This run uses the IHP SG13G2 PDK with a modified .lib file. The gates' delay, capacitance and power values were changed, so the results differ from those of the original IHP SG13G2. The other PDK files (.lef, .gds, wire RC) are unchanged.

==> src/rtl/layer_input_deserializer.sv <==
// layer_input_deserializer
// Collects a serial stream of WIDTH-bit activation words into N_IN-word
// frames and presents each complete frame as one wide parallel bus.
// Two banks are used ping-pong: while one bank is presented and held
// stable, the other bank fills. Word contents are never modified.
//
// Handshake rules (both sides):
//   A transfer happens on a rising edge where valid and ready are both 1.
//   The producer may change data/valid/last freely while ready is 0; such
//   words are ignored. The deserializer never makes ready depend
//   combinationally on valid. On the output side, m_data is held constant
//   while m_valid=1 and m_ready=0. s_ready is derived only from registered
//   bank flags (and forced low during reset), so m_ready has no
//   combinational path to s_ready.
module layer_input_deserializer #(
   parameter int N_IN  = 15,
   parameter int WIDTH = 32
) (
   input  logic                    clk,
   input  logic                    rst,
   input  logic [WIDTH-1:0]        s_data,
   input  logic                    s_valid,
   input  logic                    s_last,
   output logic                    s_ready,
   output logic [N_IN*WIDTH-1:0]   m_data,
   output logic                    m_valid,
   input  logic                    m_ready,
   output logic                    err_len,
   output logic [7:0]              drop_cnt
);

   localparam int IDX_W = (N_IN > 1) ? $clog2(N_IN) : 1;
   localparam logic [IDX_W-1:0] IDX_LAST = IDX_W'(N_IN - 1);

   // Frame storage and bookkeeping
   logic [N_IN*WIDTH-1:0] r_bank [2];
   logic [1:0]            r_full;
   logic                  r_wr_bank;
   logic                  r_rd_bank;
   logic [IDX_W-1:0]      r_idx;
   logic                  r_err_len;
   logic [7:0]            r_drop_cnt;

   logic                  w_accept;
   logic                  w_at_end;
   logic                  w_commit;
   logic                  w_short;
   logic                  w_release;
   logic [1:0]            w_full_nxt;

   // Input side is ready whenever the bank being filled is empty.
   assign s_ready   = !r_full[r_wr_bank] && !rst;
   assign w_accept  = s_valid && s_ready;
   assign w_at_end  = (r_idx == IDX_LAST);
   assign w_commit  = w_accept && w_at_end;
   assign w_short   = w_accept && !w_at_end && s_last;
   assign w_release = r_full[r_rd_bank] && m_ready;

   assign m_valid  = r_full[r_rd_bank];
   assign m_data   = r_bank[r_rd_bank];
   assign err_len  = r_err_len;
   assign drop_cnt = r_drop_cnt;

   // Next bank-full flags: commit and release always target different
   // banks (a committing bank was empty, a releasing bank is full), so
   // both can be applied in the same cycle.
   always_comb begin
      w_full_nxt = r_full;
      if (w_commit) begin
         w_full_nxt[r_wr_bank] = 1'b1;
      end
      if (w_release) begin
         w_full_nxt[r_rd_bank] = 1'b0;
      end
   end

   // Flag, pointer, index and error/drop bookkeeping.
   always_ff @(posedge clk) begin
      if (rst) begin
         r_full     <= 2'b00;
         r_wr_bank  <= 1'b0;
         r_rd_bank  <= 1'b0;
         r_idx      <= '0;
         r_err_len  <= 1'b0;
         r_drop_cnt <= 8'd0;
      end else begin
         r_full    <= w_full_nxt;
         r_err_len <= 1'b0;
         if (w_release) begin
            r_rd_bank <= ~r_rd_bank;
         end
         if (w_accept) begin
            if (w_at_end) begin
               // Full-length frame: commit even when s_last is missing,
               // but flag the length violation.
               r_wr_bank <= ~r_wr_bank;
               r_idx     <= '0;
               r_err_len <= ~s_last;
            end else if (s_last) begin
               // Short frame: discard, restart the same bank.
               r_idx     <= '0;
               r_err_len <= 1'b1;
               if (r_drop_cnt != 8'hFF) begin
                  r_drop_cnt <= r_drop_cnt + 8'd1;
               end
            end else begin
               r_idx <= r_idx + 1'b1;
            end
         end
      end
   end

   // Word write into the bank being filled; the presented bank is never
   // written because it is full, which keeps m_data stable.
   always_ff @(posedge clk) begin
      if (rst) begin
         r_bank[0] <= '0;
         r_bank[1] <= '0;
      end else if (w_accept) begin
         r_bank[r_wr_bank][int'(r_idx)*WIDTH +: WIDTH] <= s_data;
      end
   end

   // w_short is kept as a named term for checker binding.
   logic w_unused;
   assign w_unused = w_short;

endmodule

==> config.mk <==
export PLATFORM = ihp-sg13g2
export DESIGN_NAME = layer_input_deserializer
export DESIGN_NICKNAME = d
export VERILOG_FILES = /design/src/rtl/layer_input_deserializer.sv
export SDC_FILE = /design/constraint.sdc
export NUM_CORES = 1
export LEC_CHECK = 0
export ABC_CLOCK_PERIOD_IN_PS = 2000
export BUFFER_PORTS_ARGS = -buffer_cell sg13g2_buf_4
export CAP_MARGIN = 15
export CELL_PAD_IN_SITES_DETAIL_PLACEMENT = 2
export CELL_PAD_IN_SITES_GLOBAL_PLACEMENT = 2
export CORE_MARGIN = 20
export CORE_UTILIZATION = 41
export CTS_BUF_LIST = sg13g2_buf_2
export DETAILED_ROUTE_END_ITERATION = 10
export LIB_FILES = /design/modified/sg13g2_stdcell_typ_1p20V_25C.lib
export PLACE_DENSITY_LB_ADDON = 0.12
export SKIP_CTS_REPAIR_TIMING = 1
export SLEW_MARGIN = 10
export SYNTH_ARGS = -nofsm -noshare
export SYNTH_HDL_FRONTEND = slang
export SYNTH_SLANG_ARGS = --single-unit
==> constraint.sdc <==
create_clock -name clk -period 2 [get_ports clk]
set_input_delay 0.2 -clock clk [delete_from_list [all_inputs] [get_ports clk]]
set_output_delay 0.2 -clock clk [all_outputs]
set_load 0.01 [all_outputs]
==> ihp-sg13g2_excerpts/config.mk <==
# Excerpt of ihp-sg13g2/config.mk
# The design's config.mk overrides what is set with ?=.
export DONT_USE_CELLS += \
sg13g2_lgcp_1 \
sg13g2_sighold \
sg13g2_slgcp_1 \
sg13g2_dfrbp_2
export IO_PLACER_V ?= Metal2
export IO_PLACER_H ?= Metal3
export CORE_MARGIN ?= 17.5
export PLACE_DENSITY ?= 0.65
export MIN_ROUTING_LAYER    ?= Metal2
export MAX_ROUTING_LAYER    ?= Metal5
==> ihp-sg13g2_excerpts/tech.lef <==
# Excerpt of ihp-sg13g2/lef/sg13g2_tech.lef
LAYER Metal1
  TYPE ROUTING ;
  DIRECTION HORIZONTAL ;
  PITCH 0.42 ;
  WIDTH 0.16 ;
END Metal1
LAYER Metal2
  TYPE ROUTING ;
  DIRECTION VERTICAL ;
  PITCH 0.48 ;
  WIDTH 0.20 ;
END Metal2
LAYER Metal3
  TYPE ROUTING ;
  DIRECTION HORIZONTAL ;
  PITCH 0.42 ;
  WIDTH 0.20 ;
END Metal3
LAYER Metal4
  TYPE ROUTING ;
  DIRECTION VERTICAL ;
  PITCH 0.48 ;
  WIDTH 0.20 ;
END Metal4
LAYER Metal5
  TYPE ROUTING ;
  DIRECTION HORIZONTAL ;
  PITCH 0.42 ;
  WIDTH 0.20 ;
END Metal5
# Excerpt of ihp-sg13g2/lef/sg13g2_stdcell.lef
SITE CoreSite
  CLASS CORE ;
  SIZE 0.48 BY 3.78 ;
END CoreSite
==> ihp-sg13g2_excerpts/setRC.tcl <==
# Excerpt of ihp-sg13g2/setRC.tcl
# Resistance in kohm and capacitance in pF, per um of wire. Final timing uses extracted values instead.
set_layer_rc -layer Metal2 -resistance 2.53519E-03 -capacitance 1.69121E-04
set_layer_rc -layer Metal3 -resistance 1.54329E-03 -capacitance 1.82832E-04
set_layer_rc -layer Metal4 -resistance 6.31424E-04 -capacitance 1.66454E-04
set_layer_rc -layer Metal5 -resistance 6.84051E-04 -capacitance 8.57431E-05
set_wire_rc -signal -resistance 2.07259E-03 -capacitance 1.73072E-04
set_wire_rc -clock -resistance 2.48603E-03 -capacitance 1.44812E-04
==> ihp-sg13g2_excerpts/modified/cells.lib <==
/* Modified .lib (not the original IHP SG13G2 values) */
/* An excerpt, not the whole library; the values are the modified ones that the flow read. It holds,
   for a selection of cell families, the type with the most instances after synthesis of the first
   run. It also covers part of the worst setup path after layout of the first run. Delay tables are
   given for some arcs of that path, cut to the rows and columns near its slews and loads. Where
   several tables fit an arc's edges, the slowest sets its delay; tables that set no delay on this
   path are left out. Further tables are examples, with their first few index points only.
   Everything else is left out. */
/* /design/modified/sg13g2_stdcell_typ_1p20V_25C.lib (modified) */
library (sg13g2_stdcell_typ_1p20V_25C) {
  delay_model : table_lookup;
  capacitive_load_unit (1,pf);
  leakage_power_unit : "1pW";
  time_unit : "1ns";
  voltage_unit : "1V";
  nom_voltage : 1.2;
  power_lut_template (POWER_7x7ds1) {
    variable_1 : input_transition_time;
    variable_2 : total_output_net_capacitance;
  }
  lu_table_template (TIMING_DELAY_7x7ds1) {
    variable_1 : input_net_transition;
    variable_2 : total_output_net_capacitance;
  }
  power_lut_template (passive_POWER_7x1ds1) {
    variable_1 : input_transition_time;
  }
  cell (sg13g2_a21oi_1) {
    area : 9.072;
    cell_leakage_power : 218.651;
    pin (Y) {
      direction : "output";
      function : "!((A1*A2)+B1)";
      timing () {
        related_pin : "A1";
        timing_sense : negative_unate;
        timing_type : combinational;
        cell_rise (TIMING_DELAY_7x7ds1) {
          index_1 ("0.0186, 0.0966, 0.174");
          index_2 ("0.001, 0.0234, 0.039");
          values ( \
            "0.0647361, 0.24661, 0.370856", \
            "0.100254, 0.291404, 0.416234", \
            "0.119697, 0.329064, 0.455483" \
          );
        }
      }
    }
    pin (A1) {
      direction : "input";
      capacitance : 0.0029235;
    }
    pin (A2) {
      direction : "input";
      capacitance : 0.00295801;
    }
    pin (B1) {
      direction : "input";
      capacitance : 0.00279194;
    }
  }
  cell (sg13g2_and2_1) {
    area : 9.072;
    cell_leakage_power : 214.672;
    pin (X) {
      direction : "output";
      function : "(A*B)";
      timing () {
        related_pin : "A";
        timing_sense : positive_unate;
        timing_type : combinational;
        cell_rise (TIMING_DELAY_7x7ds1) {
          index_1 ("0.0186, 0.0966");
          index_2 ("0.001, 0.0234");
          values ( \
            "0.0576788, 0.117521", \
            "0.0856839, 0.146373" \
          );
        }
      }
    }
    pin (A) {
      direction : "input";
      capacitance : 0.00272054;
    }
    pin (B) {
      direction : "input";
      capacitance : 0.00271365;
    }
  }
  cell (sg13g2_buf_16) {
    area : 45.36;
    pin (X) {
      direction : "output";
      function : "A";
      timing () {
        related_pin : "A";
        timing_sense : positive_unate;
        timing_type : combinational;
        cell_rise (TIMING_DELAY_7x7ds1) {
          index_1 ("0.0186, 0.0966, 0.174, 0.3294");
          index_2 ("0.001, 0.3744, 0.624");
          values ( \
            "0.0889917, 0.206608, 0.276665", \
            "0.14884, 0.268354, 0.338263", \
            "0.187661, 0.310381, 0.37998", \
            "0.244116, 0.373604, 0.442643" \
          );
        }
      }
    }
    pin (A) {
      direction : "input";
      capacitance : 0.0209714;
    }
  }
  cell (sg13g2_buf_4) {
    area : 14.5152;
    cell_leakage_power : 725.311;
    pin (X) {
      direction : "output";
      function : "A";
    }
    pin (A) {
      direction : "input";
      capacitance : 0.00455364;
    }
  }
  cell (sg13g2_buf_8) {
    area : 23.5872;
    pin (X) {
      direction : "output";
      function : "A";
      timing () {
        related_pin : "A";
        timing_sense : positive_unate;
        timing_type : combinational;
        cell_fall (TIMING_DELAY_7x7ds1) {
          index_1 ("0.0966, 0.174, 0.3294");
          index_2 ("0.001, 0.1872");
          values ( \
            "0.159315, 0.265452", \
            "0.19865, 0.308228", \
            "0.255472, 0.372822" \
          );
        }
      }
    }
    pin (A) {
      direction : "input";
      capacitance : 0.0105359;
    }
  }
  cell (sg13g2_dfrbpq_1) {
    area : 48.9888;
    cell_leakage_power : 816.826;
    pin (Q) {
      direction : "output";
      function : "IQ";
    }
    pin (CLK) {
      direction : "input";
      capacitance : 0.00296356;
      internal_power () {
        rise_power (passive_POWER_7x1ds1) {
          index_1 ("0.0186, 0.0966");
          values ( \
            "0.0114887, 0.0110869" \
          );
        }
      }
    }
    pin (D) {
      direction : "input";
      capacitance : 0.00151899;
    }
    pin (RESET_B) {
      direction : "input";
      capacitance : 0.00544273;
    }
    ff (IQ,IQN) {
      clear : "RESET_B'";
      clocked_on : "CLK";
      next_state : "D";
    }
  }
  cell (sg13g2_dfrbpq_2) {
    area : 50.8032;
    pin (Q) {
      direction : "output";
      function : "IQ";
      timing () {
        related_pin : "CLK";
        timing_sense : non_unate;
        timing_type : rising_edge;
        cell_rise (TIMING_DELAY_7x7ds1) {
          index_1 ("0.0966, 0.174");
          index_2 ("0.0468, 0.078, 0.1296");
          values ( \
            "0.238035, 0.275467, 0.337131", \
            "0.260112, 0.297509, 0.359059" \
          );
        }
      }
    }
    pin (CLK) {
      direction : "input";
      capacitance : 0.00297359;
    }
    pin (D) {
      direction : "input";
      capacitance : 0.00152291;
    }
    pin (RESET_B) {
      direction : "input";
      capacitance : 0.00548987;
    }
    ff (IQ,IQN) {
      clear : "RESET_B'";
      clocked_on : "CLK";
      next_state : "D";
    }
  }
  cell (sg13g2_inv_1) {
    area : 5.4432;
    cell_leakage_power : 127.896;
    pin (Y) {
      direction : "output";
      function : "!(A)";
      timing () {
        related_pin : "A";
        timing_sense : negative_unate;
        timing_type : combinational;
        cell_rise (TIMING_DELAY_7x7ds1) {
          index_1 ("0.0186, 0.0966");
          index_2 ("0.001, 0.0234");
          values ( \
            "0.0333148, 0.137533", \
            "0.0645301, 0.206354" \
          );
        }
      }
    }
    pin (A) {
      direction : "input";
      capacitance : 0.00332624;
    }
  }
  cell (sg13g2_mux2_1) {
    area : 18.144;
    cell_leakage_power : 364.582;
    pin (X) {
      direction : "output";
      function : "(!S*A0)+(S*A1)";
      internal_power () {
        related_pin : "S";
        rise_power (POWER_7x7ds1) {
          index_1 ("0.0186, 0.0966");
          index_2 ("0.001, 0.0234");
          values ( \
            "0.0120721, 0.0125783", \
            "0.0119506, 0.0124312" \
          );
        }
      }
    }
    pin (A0) {
      direction : "input";
      capacitance : 0.0035313;
    }
    pin (A1) {
      direction : "input";
      capacitance : 0.00366345;
    }
    pin (S) {
      direction : "input";
      capacitance : 0.00641389;
    }
  }
  cell (sg13g2_mux2_2) {
    area : 19.9584;
    pin (X) {
      direction : "output";
      function : "(!S*A0)+(S*A1)";
      timing () {
        related_pin : "S";
        timing_sense : negative_unate;
        timing_type : combinational;
        when : "(A0 * !A1)";
        cell_fall (TIMING_DELAY_7x7ds1) {
          index_1 ("0.0186, 0.0966");
          index_2 ("0.001, 0.0468");
          values ( \
            "0.164759, 0.245711", \
            "0.199117, 0.280328" \
          );
        }
      }
    }
    pin (A0) {
      direction : "input";
      capacitance : 0.00352054;
    }
    pin (A1) {
      direction : "input";
      capacitance : 0.00365159;
    }
    pin (S) {
      direction : "input";
      capacitance : 0.00640357;
    }
  }
  cell (sg13g2_nand3b_1) {
    area : 12.7008;
    cell_leakage_power : 334.965;
    pin (Y) {
      direction : "output";
      function : "!(!A_N*B*C)";
      timing () {
        related_pin : "A_N";
        timing_sense : positive_unate;
        timing_type : combinational;
        cell_rise (TIMING_DELAY_7x7ds1) {
          index_1 ("0.0186, 0.0966, 0.174");
          index_2 ("0.001, 0.0234, 0.039");
          values ( \
            "0.0774201, 0.168495, 0.229593", \
            "0.124569, 0.216537, 0.27784", \
            "0.154512, 0.247102, 0.308488" \
          );
        }
      }
    }
    pin (A_N) {
      direction : "input";
      capacitance : 0.00251149;
    }
    pin (B) {
      direction : "input";
      capacitance : 0.00335959;
    }
    pin (C) {
      direction : "input";
      capacitance : 0.00337852;
    }
  }
  cell (sg13g2_nor2b_1) {
    area : 9.072;
    cell_leakage_power : 269.634;
    pin (Y) {
      direction : "output";
      function : "!(A+!B_N)";
      timing () {
        related_pin : "A";
        timing_sense : negative_unate;
        timing_type : combinational;
        cell_rise (TIMING_DELAY_7x7ds1) {
          index_1 ("0.0186, 0.0966");
          index_2 ("0.001, 0.0234, 0.039");
          values ( \
            "0.0413267, 0.196663, 0.30216", \
            "0.0681573, 0.237931, 0.343562" \
          );
        }
      }
    }
    pin (A) {
      direction : "input";
      capacitance : 0.00382976;
    }
    pin (B_N) {
      direction : "input";
      capacitance : 0.00296837;
    }
  }
  cell (sg13g2_o21ai_1) {
    area : 9.072;
    cell_leakage_power : 276.075;
    pin (Y) {
      direction : "output";
      function : "!((A1+A2)*B1)";
      timing () {
        related_pin : "A1";
        timing_sense : negative_unate;
        timing_type : combinational;
        cell_rise (TIMING_DELAY_7x7ds1) {
          index_1 ("0.0186, 0.0966");
          index_2 ("0.001, 0.0234");
          values ( \
            "0.0949149, 0.31755", \
            "0.135395, 0.363565" \
          );
        }
      }
      internal_power () {
        related_pin : "B1";
        rise_power (POWER_7x7ds1) {
          index_1 ("0.0186, 0.0966, 0.174");
          index_2 ("0.001, 0.0234, 0.039");
          values ( \
            "0.00182971, 0.00238457, 0.00237633", \
            "0.00166401, 0.00212956, 0.00217166", \
            "0.00182421, 0.00197327, 0.00212059" \
          );
        }
      }
    }
    pin (A1) {
      direction : "input";
      capacitance : 0.0034727;
    }
    pin (A2) {
      direction : "input";
      capacitance : 0.00344082;
    }
    pin (B1) {
      direction : "input";
      capacitance : 0.00330592;
    }
  }
  cell (sg13g2_or4_1) {
    area : 14.5152;
    cell_leakage_power : 245.736;
    pin (X) {
      direction : "output";
      function : "(A+B+C+D)";
      timing () {
        related_pin : "A";
        timing_sense : positive_unate;
        timing_type : combinational;
        cell_rise (TIMING_DELAY_7x7ds1) {
          index_1 ("0.0186, 0.0966");
          index_2 ("0.001, 0.0234, 0.039");
          values ( \
            "0.0830865, 0.168745, 0.223092", \
            "0.136075, 0.221545, 0.275911" \
          );
        }
      }
    }
    pin (A) {
      direction : "input";
      capacitance : 0.00261373;
    }
    pin (B) {
      direction : "input";
      capacitance : 0.00252212;
    }
    pin (C) {
      direction : "input";
      capacitance : 0.00248903;
    }
    pin (D) {
      direction : "input";
      capacitance : 0.00240611;
    }
  }
  cell (sg13g2_tiehi) {
    area : 7.2576;
    cell_leakage_power : 78.9699;
    pin (L_HI) {
      direction : "output";
      function : "1";
    }
  }
  cell (sg13g2_xnor2_1) {
    area : 14.5152;
    cell_leakage_power : 331.104;
    pin (Y) {
      direction : "output";
      function : "!(A^B)";
      timing () {
        related_pin : "A";
        timing_sense : non_unate;
        timing_type : combinational;
        cell_rise (TIMING_DELAY_7x7ds1) {
          index_1 ("0.0186, 0.0966");
          index_2 ("0.001, 0.0234, 0.039");
          values ( \
            "0.0625555, 0.214377, 0.317799", \
            "0.0942285, 0.25137, 0.355211" \
          );
        }
      }
    }
    pin (A) {
      direction : "input";
      capacitance : 0.00652128;
    }
    pin (B) {
      direction : "input";
      capacitance : 0.00590244;
    }
  }
}
(results with the modified .lib)
# After elaboration in Yosys (flattened, before gate mapping)
# Memory sizes are Yosys's and may differ from the RTL's. A register that Yosys moved wholly into a read port is not among the register bits.
# Index checks and enable logic that the tools add are counted.
# word_totals
register_bits	17
latch_bits	0
mem_bits_rw	960
rom_bits	0
n_memories	1
# classes
add_sub_neg	3
multipliers	0
n_div	0
n_lt_le_gt_ge	4
eq_ne	2
n_shift	2
mux	24
bitwise	8
reduce_logical	12
# mem_list
memory	words	word_bits	rd	rd_ports_with_merged_regs	wr	line_no	text
r_bank	2	480	1	1	2	36	logic [N_IN*WIDTH-1:0] r_bank [2];
# ops
operator	n
two-way mux 480 bit	3
OR reduction 480 bit	1
variable shift 32 x 33 -> 480 bit (first input constant)	1
variable part select 32 x 33 -> 480 bit	1
negation 9 -> 33 bit	1
two-way mux 1 bit	15
adder 8 x 1 -> 8 bit (second input constant)	1
two-way mux 4 bit	2
inequality test 8 bit (second input constant)	1
logical AND 1 bit	6
inverter 1 bit	5
adder 4 x 1 -> 4 bit (second input constant)	1
== test 4 bit (second input constant)	1
less-than comparator 1 x 2 -> 1 bit (second input constant)	2
two-way mux 2 bit	2
AND reduction 4 bit	1
bitwise AND 2 bit	1
demux 1 bit (select 1 bit)	2
greater-or-equal comparator 1 bit (second input constant)	2
zero test 1 bit	2
inverter 2 bit	1
OR 2 bit	1
AND reduction 2 bit	1
OR reduction 2 bit	1

# Longest topological paths before layout
# Gate-level depths: netlist of the first run.
# logic_depth
ltp_word	10
mapped_depth	9

# Worst setup path after synthesis of the first run
# No wires, ideal clock.
# synth_path
kind	register -> register
start	reg r_idx[0]
end	mem r_bank[1][45] in the netlist's numbering
setup_time_ns	0.114
t_arrival_ns	1.618
required_time_ns	1.886
slack_ns	0.268
stages_incl_launch_ff	10
n_path_buf	5
period_less_slack_ns	1.732
path_cell_list	dfrbpq_1 > buf_16 > nand3b_1 > buf_4 > buf_16 > or4_1 > buf_16 > buf_16 > nand3b_1 > o21ai_1
# synth_lines
element	line_no	text
start, declared	40	logic [IDX_W-1:0] r_idx;
start signal, assigned	107	r_idx <= r_idx + 1'b1;
end, declared	36	

# The excerpt's cells in the synthesized netlist of the first run
# synth_cells_by_type
cell	n	area_um2
dfrbpq_1	978	47911.0
o21ai_1	951	8627.5
nand3b_1	641	8141.2
mux2_1	504	9144.6
buf_4	167	2424.0
buf_8	70	1651.1
buf_16	61	2767.0
nor2b_1	20	181.4
or4_1	14	203.2
a21oi_1	11	99.8
inv_1	10	54.4
and2_1	4	36.3
xnor2_1	1	14.5
tiehi	1	7.3
types not in the excerpt (21)	941	8210.2
all cells	4374	89473.5

# Worst setup path after layout of the first run, arc by arc
# Loads are pin plus wire capacitance. Wire resistance can move a delay away from a plain table lookup.
# layout_launch
kind	register -> output
launch_clock_arrival_ns	1.5035
# layout_path_arcs
cell	arc	edge_in_out	input_wire_delay_ns	input_transition_ns	fanout	output_load_pF	cell_delay_ns	out_arrival_ns
dfrbpq_2	CLK->Q	rise->rise	0.0000	0.1165	4	0.0650	0.2648	1.7684
buf_16	A->X	rise->rise	0.0016	0.1191	8	0.1337	0.2016	1.9716
buf_16	A->X	rise->rise	0.0029	0.0778	4	0.0841	0.1595	2.1339
buf_16	A->X	rise->rise	0.0017	0.0568	8	0.1963	0.1757	2.3114
buf_16	A->X	rise->rise	0.0016	0.0989	4	0.0346	0.1607	2.4737
mux2_2	S->X	rise->fall	0.0006	0.0413	1	0.0422	0.2465	2.7207
buf_8	A->X	fall->fall	0.0019	0.1047	1	0.0149	0.1713	2.8940
# layout_path_end
t_arrival_ns	2.8943
required_time_ns	1.8000
slack_ns	-1.0943

(results with the modified .lib)
==> flow_summary.json, run 1 <==
{
  "rsz0062_at_grt": "yes",
  "die_w_um": 507,
  "ys.flop_type": "dfrbpq_1",
  "crit_path_start_kind": "flop",
  "drv_fanout": 1,
  "max-cap-violations": 0,
  "cts_buffer_depth": 4,
  "yosysTopAreaCell": "dfrbpq_1",
  "tap_cells": 0,
  "clk_latency_ns": 1.51,
  "min_from": "rst",
  "rows": 122,
  "cts_tree": "done",
  "overflow": 0,
  "wl_per_cell_um": 37.7,
  "leakagePower_uw": 10.4,
  "irDropWorstVdd_v": 0.00820,
  "final_area_um2": 113000,
  "cts.reportedPaths.clkPinSlew_ns": 0.12,
  "coreArea_um2": 215000,
  "crit_path_max_fanout": 8,
  "grt_pass1_vias": 41800,
  "drt_iter0_markers": 1538,
  "synth_top_area_share_pct": 53.5,
  "timing.final.hold_violations": 0,
  "clock-sinks": 978,
  "utilization_pct": 52.7,
  "syn_to_final_growth_pct": 26.7,
  "rr_startpoint": "r_idx[0]",
  "p_per_area_nw_per_um2": 346,
  "yosysWarnings": 1,
  "drive_gt1_share_pct": 23.7,
  "crit_arrival_ns": 2.89,
  "run_status": "complete, but fails checks",
  "setup_ws_ns": -1.09,
  "via_count": 37800,
  "fill_cells": 12900,
  "tightest_slew_ns": 0.971,
  "die_area_um2": 257000,
  "synthDistinctLibCells": 35,
  "grt_max_degree": 17,
  "diodes": 0,
  "synthTopCellsByArea": "dfrbpq_1, mux2_1, o21ai_1",
  "placed_area_um2": 107000,
  "synth.cell_area_um2": 89500,
  "synthTopCellsByCount": "dfrbpq_1, o21ai_1, nand3b_1",
  "drt-metal2-wl_mm": 136,
  "ant_nets": 0,
  "route.metal4.wl_mm": 2.91,
  "postSynthAreaPerCell_um2": 20.5,
  "route.detailed.drc": 0,
  "critPathKind": "reg2out",
  "chipHeight_um": 507,
  "hpwlAfterDp_mm": 197,
  "ios": 528,
  "metal3_wirelength_mm": 114,
  "gp_congestion": 0.537,
  "drtPass1Iterations": 4,
  "start_util_pct": 41.6,
  "viasPerCell": 5.64,
  "nNetsFinal": 6629,
  "failed_checks": "fanout limit, setup timing",
  "finClkSkew_ns": 0.105,
  "max_freq_ghz": 0.323,
  "crit_required_ns": 1.80,
  "seq_area_frac_synth_pct": 53.5,
  "slew_headroom_pct": 61.3,
  "drv_slew": 0,
  "grt_usage_pct": 12.1,
  "timing.final.crit_share_pct": 155,
  "antenna_found_initial": 2,
  "final.min_clock_period_ns": 3.09,
  "end_kind": "primary output",
  "synth.most_common_cell": "dfrbpq_1",
  "ys_ff_latch": 978,
  "p_total_uw": 39200,
  "cts_buffers": 263,
  "io_buffer_count": 527,
  "cts_root_buf": "buf_2",
  "setup_violations": 1101,
  "htreeDepth": 5,
  "grt_pass1_wl_mm": 355,
  "hp-class": "in2reg",
  "wirelength_mm": 253,
  "netlist_instances": 4374
}
==> report_power, final <==
part / total, µW / switching, µW / internal, µW
logic: 1880 / 984 / 896
clock network: 10200 / 5560 / 4670
registers: 27000 / 25.3 / 27000
total: 39200 / 6570 / 32600
==> layout by cell type (no fill, tap or decap), types with 11 or more instances in the layout <==
cell,n
tiehi,978
dfrbpq_1,977
o21ai_1,951
buf_4,663
nand3b_1,641
buf_2,480
mux2_1,445
buf_1,360
nand2b_1,308
nand2_1,270
buf_8,230
nand2_2,76
dlygate4sd3_1,74
mux2_2,59
buf_16,44
nor2b_1,20
inv_2,15
nand4_1,15
or4_1,14
nor2_1,11
a21oi_1,11
==> path summary, 6_finish.rpt <==
check	depth (start not counted)	endpoint	slack, ns
worst max-delay path	6	m_data[470]	-1.09
worst max register to register	7	r_bank[1][191]	-0.32
worst min register to register	2	r_bank[1][369]	0.33
worst min-delay path	5	drop_cnt[2]	0.25
==> sequential cells by signal, indices dropped and copies added, names as in the netlist, named ones only <==
name / cells
r_full: 2
r_idx: 4
r_bank: 960
r_wr_bank: 1
err_len: 1
r_rd_bank: 1
drop_cnt: 8
==> layer usage <==
layer | track usage, % | up-vias | share of wire, %
Metal5 | 0 | - | 0.0071
Metal1 | - | 19500 | -
Metal4 | 0.0976 | 4 | 1.1
Metal3 | 20.1 | 358 | 45
Metal2 | 29.1 | 17900 | 54
==> cells by family after synthesis <==
family / after synthesis / share of synthesized area (%)
simple gates: 1398 / 16.7
flops: 978 / 53.5
compound gates: 966 / 9.82
buf+inv: 526 / 9.74
mux: 504 / 10.2
xor+xnor: 1 / 0.0162
other cells: 1 / 0.00811
==> worst max-delay path, stage by stage (launching register included) <==
cell and delay, ns:
dfrbpq_2 0.26, buf_16 0.20, buf_16 0.16, buf_16 0.18
buf_16 0.16, mux2_2 0.25, buf_8 0.17
==> metrics by stage <==
stage | setup TNS [ns] | hold WS (ns) | instances | worst slack, ns
2_1_floorplan | 0 | 0.287 | 5351 | 0.268
3_3_place_gp | -31.71 | 0.297 | 6230 | -0.219
3_5_place_dp | -52.65 | 0.305 | 6237 | -0.288
4_1_cts | -724.74 | -1.14 | 6611 | -1.99
5_1_grt | -804.19 | 0.0240 | 6701 | -1.47
6_report | -507.91 | 0.251 | 6701 | -1.09
==> layout make-up <==
cell class,count,area [µm²],area share [%]
flip-flops and latches,978,47900,42.3
multi-input cells,2869,33000,29.1
repair buffers,1491,22000,19.4
tie cells,978,7100,6.26
clock buffers,360,3270,2.88
clock inverters,14,102,0.0896
inverters,11,61.7,0.0544
Note: power is estimated with default switching activity, not from simulation.
==> run 2: changes to the inputs <==
- ABC_AREA: not set -> 1
- ABC_CLOCK_PERIOD_IN_PS: 2000 -> 3260
- MAX_ROUTING_LAYER: not set -> Metal4
- clock period: 2 -> 3.26 ns (I/O delays scaled with it)
(results with the modified .lib)
==> flow_summary.json, run 2 <==
{
  "hpwlAfterDp_mm": 205,
  "critPathBufInv": 3,
  "hold_ws_ns": 0.203,
  "finClkSkew_ns": 0.0738,
  "r2r_end": "r_bank[1][79]",
  "max_freq_ghz": 0.311,
  "min_from": "s_data[18]",
  "cpPeakStageDelay_ns": 0.59,
  "stdcell_count": 7374,
  "start_util_pct": 41.6,
  "rr_startpoint": "r_idx[1]",
  "ys_ff_latch": 978,
  "ys.flop_type": "dfrbpq_1",
  "drive_gt1_share_pct": 23.1,
  "startpoint": "r_idx[1]",
  "synth.cell_area_um2": 90900,
  "viasPerCell": 5.47,
  "antenna_found_initial": 3,
  "synth.most_common_cell": "nand2_1",
  "via_count": 40400,
  "p_per_area_nw_per_um2": 217,
  "timing.final.hold_violations": 0,
  "timing.final.crit_share_pct": 98.7,
  "drtPass1Iterations": 5,
  "irDropWorstVdd_v": 0.00807,
  "crit_path_cell_trace": "nor3_2 > xnor2_1 > buf_1 > and4_2 > buf_1 > buf_1 > nand2_1 > nand2_2",
  "grt_usage_pct": 17.5,
  "gp_congestion": 0.641,
  "overflow": 0,
  "place_inst": 6929,
  "nNetsFinal": 7297,
  "crit_arrival_ns": 4.60,
  "grt_max_degree": 17,
  "layout_commonest_cell": "nand2_1",
  "rsz0062_at_grt": "yes",
  "ant_nets": 0,
  "synthTopCellsByCount": "nand2_1, dfrbpq_1, nand2_2",
  "mostFrequentLayoutCells": "nand2_1, tiehi, dfrbpq_1",
  "wirelength_mm": 268,
  "yosysWarnings": 1,
  "syn_to_final_growth_pct": 21.5,
  "drv_fanout": 1,
  "cts_buffers": 265,
  "ios": 528,
  "synthDistinctLibCells": 31,
  "cts.reportedPaths.clkPinSlew_ns": 0.10,
  "grt_pass1_wl_mm": 372,
  "slowest_stage": "xnor2_1",
  "coreArea_um2": 219000,
  "largest-register": "r_bank",
  "highest_layer": "Metal4",
  "netlist_instances": 5251,
  "io_buffer_count": 527,
  "path_delay_family": "buffers and inverters",
  "run_status": "complete, but fails checks",
  "rows": 123,
  "largest_reg_flops": 960,
  "slew_headroom_pct": 49.4,
  "tightest_slew_ns": 1.27,
  "failed_checks": "fanout limit",
  "fill_cells": 13900,
  "leakagePower_uw": 10.7,
  "route.metal4.wl_mm": 7.60,
  "wl_per_cell_um": 36.4,
  "cts_tree": "done",
  "cp_common_cell": "buf_1",
  "crit_required_ns": 4.64,
  "critPathKind": "reg2reg",
  "p_total_uw": 24000,
  "ff2ff_setup_slack_ns": 0.04,
  "metal3_wirelength_mm": 118,
  "crit_path_max_fanout": 8,
  "drv_slew": 0,
  "setup_violations": 0,
  "rr_worst_depth": 8,
  "min_to": "r_bank[1][18]",
  "chipHeight_um": 511,
  "clk_latency_ns": 1.55,
  "synth_top_area_share_pct": 52.7,
  "tap_cells": 0,
  "die_w_um": 511,
  "clock-sinks": 978,
  "cts_buffer_depth": 4,
  "final.setup.tns_ns": 0,
  "placed_area_um2": 104000,
  "postSynthAreaPerCell_um2": 17.3,
  "drt-metal2-wl_mm": 142,
  "route.detailed.drc": 0,
  "seq_area_frac_synth_pct": 52.7,
  "max-cap-violations": 0,
  "grt_pass1_vias": 43800,
  "final.min_clock_period_ns": 3.22,
  "yosysTopAreaCell": "dfrbpq_1",
  "cts_root_buf": "buf_2",
  "min_path_cells": 4,
  "crit_path_start_kind": "flop",
  "final_area_um2": 110000,
  "htreeDepth": 5,
  "die_area_um2": 261000,
  "drt_iter0_markers": 2102,
  "hp-class": "in2reg",
  "end_kind": "flop",
  "synthTopCellsByArea": "dfrbpq_1, nand2_1, mux2_1"
}
-- run 2: stage by stage --
| stage | worst slack [ns] | util, % |
|---|---|---|
| after floorplan | 1.20 | - |
| after global placement | 0.207 | 47.6 |
| after detailed placement | 0.0600 | 47.6 |
| after CTS | -0.724 | 49.1 |
| after global routing | -0.264 | 50.5 |
| final | 0.0416 | 50.5 |
-- run 2: cell families (layout without fill, tap and decap cells) --
family	after synthesis	count (layout)	share of synthesized area (%)
compound gates	207	207	2.07
other cells	1	979	0.00798
simple gates	3045	3045	27.8
flops	978	978	52.7
xor+xnor	7	7	0.112
mux	480	480	9.58
buf+inv	533	1678	7.72
-- run 2: how the worst max path moves through the flow --
stage / end / slack, ns / cells after the start
global route: m_data[284] / -0.26 / 5
floorplan: r_bank[0][83] / 1.20 / 11
global placement: r_bank[1][91] / 0.21 / 8
detailed placement: r_bank[1][79] / 0.06 / 8
CTS: m_data[69] / -0.72 / 5
finish: r_bank[1][79] / 0.04 / 8
-- run 2: worst min-delay path, stage by stage --
cell and delay (ns):
dlygate4sd3_1 0.60, buf_4 0.21, inv_1 0.39, o21ai_1 0.18
-- run 2: area by class of cell --
class,instances,area (µm²),share of cell area (%)
clock inverter,9,65.3,0.0592
antenna,1,5.44,0.00493
tie,978,7100,6.43
inverter,109,628,0.569
clock buffer,371,3370,3.05
multi-input combinational,3739,36000,32.6
timing repair buffer,1189,15300,13.9
sequential,978,47900,43.4
-- run 2: where the power goes --
| part | switching [µW] | internal, µW |
|---|---|---|
| Sequential | 15.0 | 16600 |
| Clock | 3440 | 2940 |
| Combinational | 721 | 263 |
| Total | 4180 | 19800 |
-- run 2: metal layers --
layer | up-vias | global-route usage, %
Metal1 | 20600 | -
Metal2 | 19200 | 30.8
Metal3 | 622 | 20.7
Metal4 | 0 | 0.381
Metal5 | - | -
